File: src/rtl/exc_ctrl_pkg.sv
// Shared CP0 definitions for the exception controller: register numbers,
// field bit positions, fixed addresses and the exception code set.
package exc_ctrl_pkg;

    localparam logic [4:0]  CP0_SR_NUM    = 5'd12;
    localparam logic [4:0]  CP0_CAUSE_NUM = 5'd13;
    localparam logic [4:0]  CP0_EPC_NUM   = 5'd14;

    localparam logic [31:0] HANDLER_ADDR_DEF = 32'h0000_4180;
    localparam logic [31:0] RESET_PC         = 32'h0000_3000;

    // SR fields
    localparam int SR_IE_BIT   = 0;
    localparam int SR_EXL_BIT  = 1;
    localparam int SR_IM_LO    = 10;

    // Cause fields
    localparam int CAUSE_EXC_LO = 2;
    localparam int CAUSE_IP_LO  = 10;
    localparam int CAUSE_BD_BIT = 31;

    localparam int NUM_HWINT = 6;

    typedef enum logic [4:0] {
        EXC_INT     = 5'd0,
        EXC_ADEL    = 5'd4,
        EXC_ADES    = 5'd5,
        EXC_SYSCALL = 5'd8,
        EXC_RI      = 5'd10,
        EXC_OV      = 5'd12
    } exc_code_e;

endpackage

File: src/rtl/exc_ctrl.sv
// CP0 subset for the 5-stage pipeline: takes interrupts/exceptions in M,
// holds SR/Cause/EPC, serves mfc0/mtc0 and exposes EPC for eret.
module exc_ctrl
    import exc_ctrl_pkg::*;
#(
    parameter logic [31:0] HANDLER_ADDR = HANDLER_ADDR_DEF,
    parameter logic [4:0]  SR_ADDR      = CP0_SR_NUM,
    parameter logic [4:0]  CAUSE_ADDR   = CP0_CAUSE_NUM,
    parameter logic [4:0]  EPC_ADDR     = CP0_EPC_NUM
) (
    input  logic        clk,
    input  logic        reset,
    input  logic        M_valid,
    input  logic [31:0] M_PC,
    input  logic        M_BD,
    input  logic [4:0]  M_ExcCode,
    input  logic [5:0]  HWInt,
    input  logic        M_EXLClr,
    input  logic        cp0_we,
    input  logic [4:0]  cp0_addr,
    input  logic [31:0] cp0_din,
    output logic [31:0] cp0_dout,
    output logic        Req,
    output logic [31:0] EPCOut,
    output logic        EXL
);

    if (HANDLER_ADDR[1:0] != 2'b00) begin : g_bad_handler
        $error("HANDLER_ADDR must be word aligned");
    end

    // SR fields
    logic [NUM_HWINT-1:0] im_q;
    logic                 exl_q;
    logic                 ie_q;

    // Cause fields
    logic                 bd_q;
    logic [NUM_HWINT-1:0] ip_q;
    exc_code_e            exc_code_q;

    logic [31:0]          epc_q;

    logic                 int_req;
    logic                 exc_req;
    logic [31:0]          epc_target;
    logic [31:0]          sr_word;
    logic [31:0]          cause_word;

    assign int_req = M_valid & ie_q & ~exl_q & (|(HWInt & im_q));
    assign exc_req = M_valid & ~exl_q & (M_ExcCode != 5'd0);

    // Gate with reset so Req drops the instant reset asserts, even while
    // the M-stage inputs still carry an exception code.
    assign Req = reset & (int_req | exc_req);

    // A delay-slot instruction restarts at its branch.
    assign epc_target = (M_BD ? (M_PC - 32'd4) : M_PC) & ~32'd3;

    always_ff @(posedge clk or negedge reset) begin
        if (!reset) begin
            im_q       <= '0;
            exl_q      <= 1'b0;
            ie_q       <= 1'b0;
            bd_q       <= 1'b0;
            ip_q       <= '0;
            exc_code_q <= EXC_INT;
            epc_q      <= '0;
        end else begin
            ip_q <= HWInt;
            if (Req) begin
                // Taking the trap wins over eret and mtc0 in the same cycle.
                exl_q      <= 1'b1;
                exc_code_q <= int_req ? EXC_INT : exc_code_e'(M_ExcCode);
                bd_q       <= M_BD;
                epc_q      <= epc_target;
            end else if (M_EXLClr) begin
                exl_q <= 1'b0;
            end else if (cp0_we) begin
                if (cp0_addr == SR_ADDR) begin
                    im_q  <= cp0_din[SR_IM_LO +: NUM_HWINT];
                    exl_q <= cp0_din[SR_EXL_BIT];
                    ie_q  <= cp0_din[SR_IE_BIT];
                end else if (cp0_addr == EPC_ADDR) begin
                    epc_q <= cp0_din & ~32'd3;
                end
            end
        end
    end

    always_comb begin
        sr_word                           = '0;
        sr_word[SR_IM_LO +: NUM_HWINT]    = im_q;
        sr_word[SR_EXL_BIT]               = exl_q;
        sr_word[SR_IE_BIT]                = ie_q;

        cause_word                        = '0;
        cause_word[CAUSE_BD_BIT]          = bd_q;
        cause_word[CAUSE_IP_LO +: NUM_HWINT] = ip_q;
        cause_word[CAUSE_EXC_LO +: 5]     = exc_code_q;
    end

    always_comb begin
        cp0_dout = '0;
        if (cp0_addr == SR_ADDR) begin
            cp0_dout = sr_word;
        end else if (cp0_addr == CAUSE_ADDR) begin
            cp0_dout = cause_word;
        end else if (cp0_addr == EPC_ADDR) begin
            cp0_dout = epc_q;
        end
    end

    assign EPCOut = epc_q;
    assign EXL    = exl_q;

endmodule

File: config.mk
export PLATFORM = ihp-sg13g2
export DESIGN_NAME = exc_ctrl
export DESIGN_NICKNAME = d
export VERILOG_FILES = /design/src/rtl/exc_ctrl_pkg.sv /design/src/rtl/exc_ctrl.sv
export SDC_FILE = /design/constraint.sdc
export NUM_CORES = 1
export LEC_CHECK = 0
export BUFFER_PORTS_ARGS = -buffer_cell sg13g2_buf_2
export CELL_PAD_IN_SITES_DETAIL_PLACEMENT = 1
export CELL_PAD_IN_SITES_GLOBAL_PLACEMENT = 2
export CORE_MARGIN = 20
export CORE_UTILIZATION = 27
export DETAILED_ROUTE_END_ITERATION = 6
export PLACE_DENSITY = 0.8
export SLEW_MARGIN = 20
export SYNTH_ARGS = -nofsm -noshare
export SYNTH_HDL_FRONTEND = slang
export SYNTH_SLANG_ARGS = --single-unit
File: constraint.sdc
create_clock -name clk -period 1.57 [get_ports clk]
set_input_delay 0.471 -clock clk [delete_from_list [all_inputs] [get_ports clk]]
set_output_delay 0.471 -clock clk [all_outputs]
set_load 0.02 [all_outputs]
[Word-level counts from Yosys, hierarchy flattened]
Cells that the tools add are included.
Widths: inputs -> output; s select.
Word-level totals
  register bits after elaboration: 52
  input bits: 86
  output and inout bits: 66
  logic and storage cells: 47
Cells by class
  add/sub/neg operators: 1
  equality and inequality tests: 5
  muxes and demuxes: 14
  bitwise gates (word level): 11
  reduce and logical (&&, ||, !) cells: 9
Operators by type and width (count)
  $mux 32: 9
  $sub 32x3->32 const B: 1
  $eq 5x4->1 const B: 3
  $reduce_and 4->1: 2
  $and 1x1->1: 6
  $and 6x6->6: 1
  $reduce_bool 3->1: 2
  $reduce_or 6->1: 1
  $mux 5: 1
  $reduce_bool 5->1: 1
  $mux 1: 4
  $reduce_bool 2->1: 2
  $not 1->1: 3
  $ne 2x1->1 const B: 1
  $ne 2x2->1 const B: 1
  $reduce_and 2->1: 1
  $or 1x1->1: 1

[Longest topological paths before layout]
Gate-level depths: netlist of the first run.
  depth in word-level cells: 7
  mapped depth: 7
  mapped depth without buffers: 5

[Least setup slack after synthesis of the first run]
OpenSTA, ideal clock, no wires.
  path kind: input to output
  from: input cp0_addr[4]
  to: output cp0_dout[2]
  arrival: 1236 ps
  data required time: 1099 ps
  slack: -137 ps
  stages: 6
  path buffers: 1
  cells stage by stage: nand3b_1 nor2_1 and2_1 buf_1 a22oi_1 inv_1
Between the ends
  word-level cells in the longest chain between the ends: 4
  elaborated cells between the ends (all ways): 6
  those cells by class: eq/ne: 3; mux: 3
Ends and longest elaborated chain
  from (decl): line exc_ctrl.sv:20  | input logic [4:0] cp0_addr,
  $eq 5x4->1: line exc_ctrl.sv:109  | end else if (cp0_addr == EPC_ADDR) begin
  $mux 32: line exc_ctrl.sv:109
  $mux 32: line exc_ctrl.sv:107  | end else if (cp0_addr == CAUSE_ADDR) begin
  $mux 32 *: line exc_ctrl.sv:105  | if (cp0_addr == SR_ADDR) begin
  to (decl): line exc_ctrl.sv:22  | output logic [31:0] cp0_dout,
Mark *: on every way between the ends. The rest lies on a longest branch, timed or not.

[Worst setup path in the final report of the first run]
  from: input cp0_addr[4]
  to: output cp0_dout[4]
The elaborated chain is that of the path after synthesis.

==> flow_metrics.py, run 1 <==
metrics = {
    "status": {
        "status": "finished, violations left",
        "violations": "negative setup slack",
    },
    "cts": {
        "clock_path_buffers": 2,
        "cts_made_buffers": 9,
        "numClockSinks": 50,
        "clk_pin_slew_ns": 0.03,
        "insertion_delay_ns": 0.18,
        "htree_levels": 3,
        "cts_root_buffer": "buf_8",
        "cts_tree": "built",
    },
    "critical_path": {
        "criticalPathCategory": "input port to output pin",
        "crit_chain": "buf_16 -> nand3b_1 -> nor3_2 -> buf_4 -> buf_8 -> a22oi_1 -> inv_2 -> buf_2",
        "slowest_delay_ns": 0.16,
        "slowest_stage": "buf_4",
        "cp.required_ns": 1.10,
        "r2r_slack_ns": 0.33,
        "crit_arrival_ns": 1.24,
        "endpoint_kind": "output pin",
        "cp_max_fo": 6,
        "rr_startpoint": "im_q[4]",
        "crit_start": "cp0_addr[4]",
        "cp-start-kind": "input port",
    },
    "drt": {
        "wirelength_mm": 17.1,
        "ant_nets": 0,
        "detail_route.iter0.violations": 99,
        "drtPass1Iterations": 4,
        "routed-wl-metal3_mm": 7.13,
        "wl_metal4_um": 69,
        "wire_per_inst_um": 30.0,
        "viasPerCell": 5.39,
        "num_vias": 3068,
        "metal2_length_mm": 9.88,
        "drc_errors": 0,
    },
    "global_routing": {
        "grt_max_degree": 9,
        "use_metal3_pct": 10.1,
        "grt_pass1_wl_mm": 25.1,
        "grt-busiest-layer": "Metal2",
        "grt_pass1_vias": 3434,
        "grt_use_metal2_pct": 17.4,
        "grt_use_total_pct": 6.65,
        "antenna_found_initial": 0,
        "metal4_usage_pct": 0,
        "grt-ovfl-total": 0,
    },
    "power_and_ir_drop": {
        "power.density_nw_per_um2": 444,
        "peakVddDrop_uv": 7880,
        "p_leak_nw": 757,
        "total_power_w": 0.00364,
    },
    "timing": {
        "final.min_clock_period_ns": 1.71,
        "rsz0062_at_grt": "true",
        "max_freq_mhz": 585,
        "skew_ns": 0.00529,
        "drv_fanout": 0,
        "fin_ws_ns": -0.138,
        "tightest_slew_ns": 0.242,
        "whs_ns": 0.286,
        "finalHoldViolCount": 0,
        "final.setup.tns_ns": -3.61,
        "slew_headroom_pct": 90.3,
        "drv_slew": 0,
        "fin_crit_sh_pct": 109,
        "setup_viol_count_final": 32,
    },
    "yosys": {
        "synth.most_common_cell": "dfrbpq_1",
        "seq_area_frac_synth_pct": 43.3,
        "netlist_instances": 348,
        "syn-mean-instance-area_sq_um": 16.2,
        "ys_ff_latch": 50,
        "synth_cell_type_count": 28,
        "synth_area_leader_cell": "dfrbpq_1",
        "netlist_area_sq_um": 5650,
        "yosys_warnings": 1,
        "yosys.area.top_type_share_pct": 43.3,
        "synthFlopType": "dfrbpq_1",
        "ys_top_cells_by_area": "dfrbpq_1 (43%), mux2_1 (14%), o21ai_1 (6.1%), xnor2_1 (5.9%), nand2_1 (5.5%)",
        "synthTopCellsByCount": "dfrbpq_1 (50), mux2_1 (45), nand2_1 (43), o21ai_1 (38), xnor2_1 (23)",
    },
    "placed_design": {
        "dp_hpwl_mm": 14.5,
        "placedCellCount": 542,
        "gp_congestion": 0.546,
        "placed_area_sq_um": 7630,
        "port_buffers": 147,
    },
    "layout": {
        "fillCellCount": 1463,
        "fin_nets": 651,
        "num_antenna_cells": 0,
        "drive_gt1_share_pct": 37.1,
        "finish.instance_area_sq_um": 8190,
        "syn_to_final_growth_pct": 44.9,
        "layout.cells.non_filler": 569,
    },
    "floorplan": {
        "die-area_sq_um": 34100,
        "start_util_pct": 28.0,
        "die_w_um": 185,
        "die_h_um": 185,
        "io_pins": 152,
        "nWellTaps": 0,
        "coreArea_sq_um": 20200,
        "rows": 37,
    },
    "hold_path": {
        "min_path_type": "flip-flop to flip-flop",
        "hp-start": "exc_code_q[3]",
    },
    "flow_run": {
        "drv_cap": 0,
    },
}
[kinds of logic after synthesis]
logic type             share of synthesized area (%)
AND/OR/NAND/NOR                                 20.3
AO/OA/AOI/OAI                                   9.84
flip-flops                                      43.3
multiplexers                                    14.4
buffers and inverters                           5.23
XOR/XNOR                                        6.68
other                                          0.128
[cell type report]
cell class	count	area (sq um)	share of cell area, %
clock buffer	9	212	2.59
clock inverter	6	32.7	0.399
inverter	19	114	1.40
multi-input combinational	254	2950	36.0
sequential	50	2450	29.9
tie	2	14.5	0.177
timing repair buffer	229	2420	29.6
[worst max-delay path: cells and delay by family]
family / cells / cell delay, ns
AND/OR/NAND/NOR: 2 / 0.25
buffers and inverters: 5 / 0.44
AO/OA/AOI/OAI: 1 / 0.08
[what timing repair did]
action,CTS,global route
hold buffers,0,0
resized for setup,16,10
pin swaps,3,7
endpoints found under the setup margin,33,34
setup buffers,6,6
[per-stage QoR]
stage / setup slack, ns / utilization, %
3_3_place_gp: -0.195 / 37.8
4_1_cts: -0.154 / 40.0
6_report: -0.138 / 40.5
3_5_place_dp: -0.221 / 37.8
5_1_grt: -0.227 / 40.5
2_1_floorplan: -0.0363 / -
[worst paths after layout]
path | end | cells after the start
min reg2reg | exc_code_q[3] | 2
max | cp0_dout[4] | 8
min in group asynchronous | EPCOut[20] | 2
max reg2reg | im_q[3] | 7
min | exc_code_q[3] | 2
max in group asynchronous | exc_code_q[1] | 4
[per-layer routing]
metal	share of wire (%)	vias to the layer above
Metal1	-	1686
Metal2	58	1370
Metal3	42	12
Metal4	0.40	0
Metal5	0	-
[registers in the layout (all words and copies together), names as in the netlist]
signal	flops
EXL	1
bd_q	1
ip_q	6
ie_q	1
im_q	6
exc_code_q	5
EPCOut	30
[cells in the final DEF (no fill, tap or decap), drive strengths merged]
cell and instances:
a21o 1, a21oi 4, a22oi 15, and2 21, and3 1, buf 238
dfrbpq 50, inv 25, mux2 45, nand2 43, nand2b 2, nand3 3
nand3b 2, nand4 3, nor2 5, nor2b 5, nor3 11, nor4 21
o21ai 38, or2 4, or3 3, or4 1, tielo 2, xnor2 23
xor2 3
[where the power goes]
part,internal [W],switching [W]
Sequential,0.00200,0.000101
Clock,0.000434,0.000353
Combinational,0.000373,0.000379
Power figures use the tool's default switching activity.
==> run 2, diff against run 1 <==
--- a/config.mk
+++ b/config.mk
@@ -8,6 +8,7 @@
 export BUFFER_PORTS_ARGS = -buffer_cell sg13g2_buf_2
 export CELL_PAD_IN_SITES_DETAIL_PLACEMENT = 1
 export CELL_PAD_IN_SITES_GLOBAL_PLACEMENT = 2
+export CORE_ASPECT_RATIO = 1.25
 export CORE_MARGIN = 20
 export CORE_UTILIZATION = 27
 export DETAILED_ROUTE_END_ITERATION = 6
==> run 2 against run 1 <==
  * The flow still finishes with violations (negative setup slack)
  * Critical endpoint is now cp0_dout[13]
  * Via count is 3.5% higher
  * Combinational power increased by 2%
  * Clock power decreased by 1%
  * Power increased by 0.26%
  * Global-route usage rose by 0.19 points
  * Cell area grew 2.0%
  * Die area is 0.21% higher
  * Sequential share of layout area decreased by 0.58 points
  * Critical path depth rose by 1
==> flow_metrics.py, run 2 (synthesis results as in run 1) <==
metrics = {
    "critical_path": {
        "cp.required_ns": 1.10,
        "cp_max_fo": 7,
        "cp-start-kind": "input port",
        "crit_arrival_ns": 1.25,
        "endpoint_kind": "output pin",
        "criticalPathCategory": "input port to output pin",
    },
    "flow_run": {
        "drv_cap": 0,
    },
    "layout": {
        "syn_to_final_growth_pct": 47.8,
        "fin_nets": 654,
        "utilization_pct": 40.8,
        "final_cell_mix": "buf_2 (147), dfrbpq_1 (50), buf_1 (48), mux2_1 (45), nand2_1 (42)",
        "num_antenna_cells": 0,
        "layout.cells.non_filler": 572,
        "layout_commonest_cell": "buf_2",
        "largest_reg_flops": 30,
        "drive_gt1_share_pct": 36.7,
    },
    "status": {
        "violations": "negative setup slack",
        "status": "finished, violations left",
    },
    "floorplan": {
        "nWellTaps": 0,
        "start_util_pct": 27.6,
        "rows": 42,
        "die_w_um": 169,
        "die-area_sq_um": 34200,
        "io_pins": 152,
        "die_h_um": 202,
        "coreArea_sq_um": 20500,
    },
    "placed_design": {
        "dpl_worst_slack_ns": -0.233,
        "dp_hpwl_mm": 14.4,
        "gp_congestion": 0.578,
        "port_buffers": 147,
        "placedCellCount": 545,
    },
    "cts": {
        "insertion_delay_ns": 0.18,
        "cts_tree": "built",
        "clk_pin_slew_ns": 0.03,
        "cts_made_buffers": 9,
        "htree_levels": 3,
        "numClockSinks": 50,
        "cts_root_buffer": "buf_8",
        "cts_hold_buffers": 0,
        "clock_path_buffers": 2,
    },
    "global_routing": {
        "grt_max_degree": 9,
        "grt_pass1_wl_mm": 26.0,
        "antenna_found_initial": 0,
        "grt-ovfl-total": 0,
        "grt_use_total_pct": 6.84,
        "grt_pass1_vias": 3477,
    },
    "timing": {
        "slew_headroom_pct": 89.8,
        "tightest_slew_ns": 0.255,
        "finalHoldViolCount": 0,
        "drv_slew": 0,
        "drv_fanout": 0,
        "final.min_clock_period_ns": 1.72,
        "skew_ns": 0.00382,
        "fin_crit_sh_pct": 110,
        "final.setup.tns_ns": -3.76,
        "fin_ws_ns": -0.154,
        "rsz0062_at_grt": "true",
        "setup_viol_count_final": 32,
        "max_freq_mhz": 580,
    },
    "drt": {
        "num_vias": 3176,
        "drtPass1Iterations": 4,
        "ant_nets": 0,
        "detail_route.iter0.violations": 99,
        "drc_errors": 0,
        "viasPerCell": 5.55,
        "wire_per_inst_um": 30.3,
        "wirelength_mm": 17.3,
    },
    "power_and_ir_drop": {
        "p_leak_nw": 769,
        "total_power_w": 0.00365,
        "peakVddDrop_uv": 9330,
        "power.density_nw_per_um2": 437,
    },
    "hold_path": {
        "min_path_type": "flip-flop to flip-flop",
    },
}
-- run 2: layout make-up --
cell class,instances,area [sq um]
clock inverter,6,32.7
inverter,19,116
sequential,50,2450
tie,2,14.5
timing repair buffer,232,2590
fill,1469,12100
multi-input combinational,254,2940
clock buffer,9,212
-- run 2: path summary, 6_finish.rpt --
kind | startpoint | endpoint | slack [ns] | depth (start not counted)
hold reg to reg | exc_code_q[3] | exc_code_q[3] | 0.29 | 2
setup reg to reg | im_q[4] | im_q[1] | 0.23 | 9
max in group asynchronous | reset | EPCOut[28] | 0.29 | 4
setup / recovery | cp0_addr[4] | cp0_dout[13] | -0.15 | 9
min in group asynchronous | reset | exc_code_q[4] | 0.72 | 2
hold / removal | exc_code_q[3] | exc_code_q[3] | 0.29 | 2
-- run 2: timing repair --
item | in CTS | in global routing
setup endpoints to repair | 33 | 67
setup buffers | 9 | 3
pin swaps | 6 | 11
gates resized for setup | 28 | 19
-- run 2: critical path, cell delays in order --
cell	delay (ns)
buf_16	0.05
nand3b_1	0.14
nor3_2	0.10
buf_2	0.11
buf_8	0.09
buf_8	0.07
a22oi_1	0.07
inv_1	0.04
buf_2	0.10
-- run 2: routing by layer --
layer / vias up / global-route usage (%) / wire length [um]
Metal1: 1693 / - / -
Metal2: 1464 / 18.3 / 9990
Metal3: 19 / 10.0 / 7150
Metal4: 0 / 0 / 171
Metal5: - / 0 / 0
-- run 2: through the flow --
| step | cell area [sq um] | hold WS [ns] |
|---|---|---|
| 6_report | 8360 | 0.285 |
| 3_5_place_dp | 7500 | 0.277 |
| 4_1_cts | 8150 | 0.287 |
| 3_3_place_gp | 7500 | 0.274 |
| 2_1_floorplan | 5690 | 0.262 |
| 5_1_grt | 8360 | 0.298 |
-- run 2: power by group --
| group | switching, W | internal [W] |
|---|---|---|
| clock network | 0.000342 | 0.000434 |
| logic | 0.000384 | 0.000380 |
| registers | 0.000109 | 0.00200 |
| total | 0.000836 | 0.00281 |
==> run 3, diff against run 2 <==
--- a/config.mk
+++ b/config.mk
@@ -13,6 +13,7 @@
 export CORE_UTILIZATION = 27
 export DETAILED_ROUTE_END_ITERATION = 6
 export PLACE_DENSITY = 0.8
+export SETUP_SLACK_MARGIN = 0.02
 export SLEW_MARGIN = 20
 export SYNTH_ARGS = -nofsm -noshare
 export SYNTH_HDL_FRONTEND = slang
==> run 3 against run 2 <==
  * The run still ends with negative setup slack unresolved
  * Utilization fell by 0.70 points
  * Largest power group unchanged
  * Cell count shrank 1.0%
  * Clock-buffer cell count is the same
==> flow_metrics.py, run 3 (synthesis results as in run 1) <==
metrics = {
    "timing": {
        "fin_crit_sh_pct": 110,
        "drv_fanout": 0,
        "skew_ns": 0.00625,
        "slew_headroom_pct": 90.3,
        "fin_ws_ns": -0.164,
        "drv_slew": 0,
        "setup_viol_count_final": 32,
        "final.min_clock_period_ns": 1.73,
        "tightest_slew_ns": 0.242,
        "max_freq_mhz": 577,
        "finalHoldViolCount": 0,
        "rsz0062_at_grt": "true",
        "final.setup.tns_ns": -4.43,
        "whs_ns": 0.289,
    },
    "drt": {
        "drtPass1Iterations": 4,
        "wl_metal4_um": 207,
        "wire_per_inst_um": 30.5,
        "detail_route.iter0.violations": 105,
        "viasPerCell": 5.54,
        "wirelength_mm": 17.3,
        "routed-wl-metal3_mm": 7.07,
        "drc_errors": 0,
        "routed.top_layer": "Metal4",
        "num_vias": 3135,
        "metal2_length_mm": 9.98,
        "ant_nets": 0,
    },
    "hold_path": {
        "min_to": "exc_code_q[3]",
        "min_path_type": "flip-flop to flip-flop",
        "holdPathStages": 2,
        "hp-start": "exc_code_q[3]",
    },
    "layout": {
        "layout.cells.non_filler": 566,
        "fin_nets": 648,
        "num_antenna_cells": 0,
        "largest_reg_flops": 30,
        "layout_commonest_cell": "buf_2",
        "syn_to_final_growth_pct": 45.3,
        "final_cell_mix": "buf_2 (149), dfrbpq_1 (50), mux2_1 (45), nand2_1 (43), buf_1 (42)",
        "drive_gt1_share_pct": 36.7,
    },
    "global_routing": {
        "antenna_found_initial": 0,
        "grt_pass1_vias": 3374,
        "grt-ovfl-total": 0,
        "grt_max_degree": 9,
        "grt_use_total_pct": 6.74,
        "grt_pass1_wl_mm": 25.5,
    },
    "critical_path": {
        "criticalPathCategory": "input port to output pin",
        "endpoint_kind": "output pin",
        "crit_start": "cp0_addr[4]",
        "r2r_slack_ns": 0.24,
        "worstRegToRegCells": 9,
        "cp_max_fo": 8,
        "cp.required_ns": 1.10,
        "rr_startpoint": "im_q[4]",
        "reg2reg_to": "im_q[4]",
        "crit_arrival_ns": 1.26,
        "cp-start-kind": "input port",
    },
    "placed_design": {
        "dpl_worst_slack_ns": -0.184,
        "placedCellCount": 543,
        "port_buffers": 147,
        "dp_hpwl_mm": 14.5,
        "gp_congestion": 0.583,
    },
    "cts": {
        "cts_hold_buffers": 0,
        "insertion_delay_ns": 0.18,
        "numClockSinks": 50,
        "cts_tree": "built",
        "clk_pin_slew_ns": 0.03,
        "cts_root_buffer": "buf_8",
        "cts_made_buffers": 9,
        "clock_path_buffers": 2,
        "htree_levels": 3,
    },
    "floorplan": {
        "coreArea_sq_um": 20500,
        "rows": 42,
        "die_h_um": 202,
        "io_pins": 152,
        "nWellTaps": 0,
        "start_util_pct": 27.6,
        "die_w_um": 169,
        "die-area_sq_um": 34200,
    },
    "flow_run": {
        "drv_cap": 0,
    },
    "status": {
        "status": "finished, violations left",
        "violations": "negative setup slack",
    },
    "power_and_ir_drop": {
        "peakVddDrop_uv": 25400,
        "p_leak_nw": 772,
        "total_power_w": 0.00365,
        "power.density_nw_per_um2": 444,
    },
}
==> run 3: cell types whose count changed in the layout (fill, tap and decap cells not counted), sizes merged <==
cell,change
buf,-6
==> run 3: worst max-delay path, cell delays in order <==
cell and delay, ns:
buf_16 0.06, nand3b_1 0.14, nor3_2 0.12, buf_2 0.12
buf_8 0.09, buf_8 0.08, and2_1 0.09, buf_2 0.10
==> run 3: layer usage <==
layer / track usage, % / vias to the layer above
Metal4: 0 / 0
Metal3: 9.78 / 27
Metal2: 18.1 / 1429
Metal5: 0 / -
Metal1: - / 1679
==> run 3: metrics by stage <==
step	util [%]	area, sq um
after detailed placement	36.8	7550
after floorplan	-	5690
after global placement	36.8	7550
final	40.1	8210
after global routing	40.1	8210
after CTS	39.5	8100
==> run 3: cell type report <==
type	instances	area, sq um
timing repair buffer	226	2460
multi-input combinational	254	2930
inverter	19	116
tie	2	14.5
clock inverter	6	32.7
sequential	50	2450
clock buffer	9	212
fill	1490	12300
==> run 3: where the power goes <==
part / switching (W) / internal, W
clock network: 0.000341 / 0.000434
registers: 0.000108 / 0.00200
logic: 0.000382 / 0.000379
==> run 3: timing repair <==
item,in CTS,in global routing
cloned,0,0
endpoints found under the setup margin,33,33
resized for setup,22,8
pin swaps,9,7
setup buffers,6,2
==> run 3: worst max path at each step <==
stage                        end  slack [ns]  depth (start not counted)
finish              cp0_dout[20]       -0.16                          8
global placement    cp0_dout[14]       -0.17                          8
CTS                 cp0_dout[24]       -0.13                          8
global route        cp0_dout[19]       -0.23                          8
detailed placement  cp0_dout[14]       -0.18                          8
floorplan           cp0_dout[21]       -0.04                          4
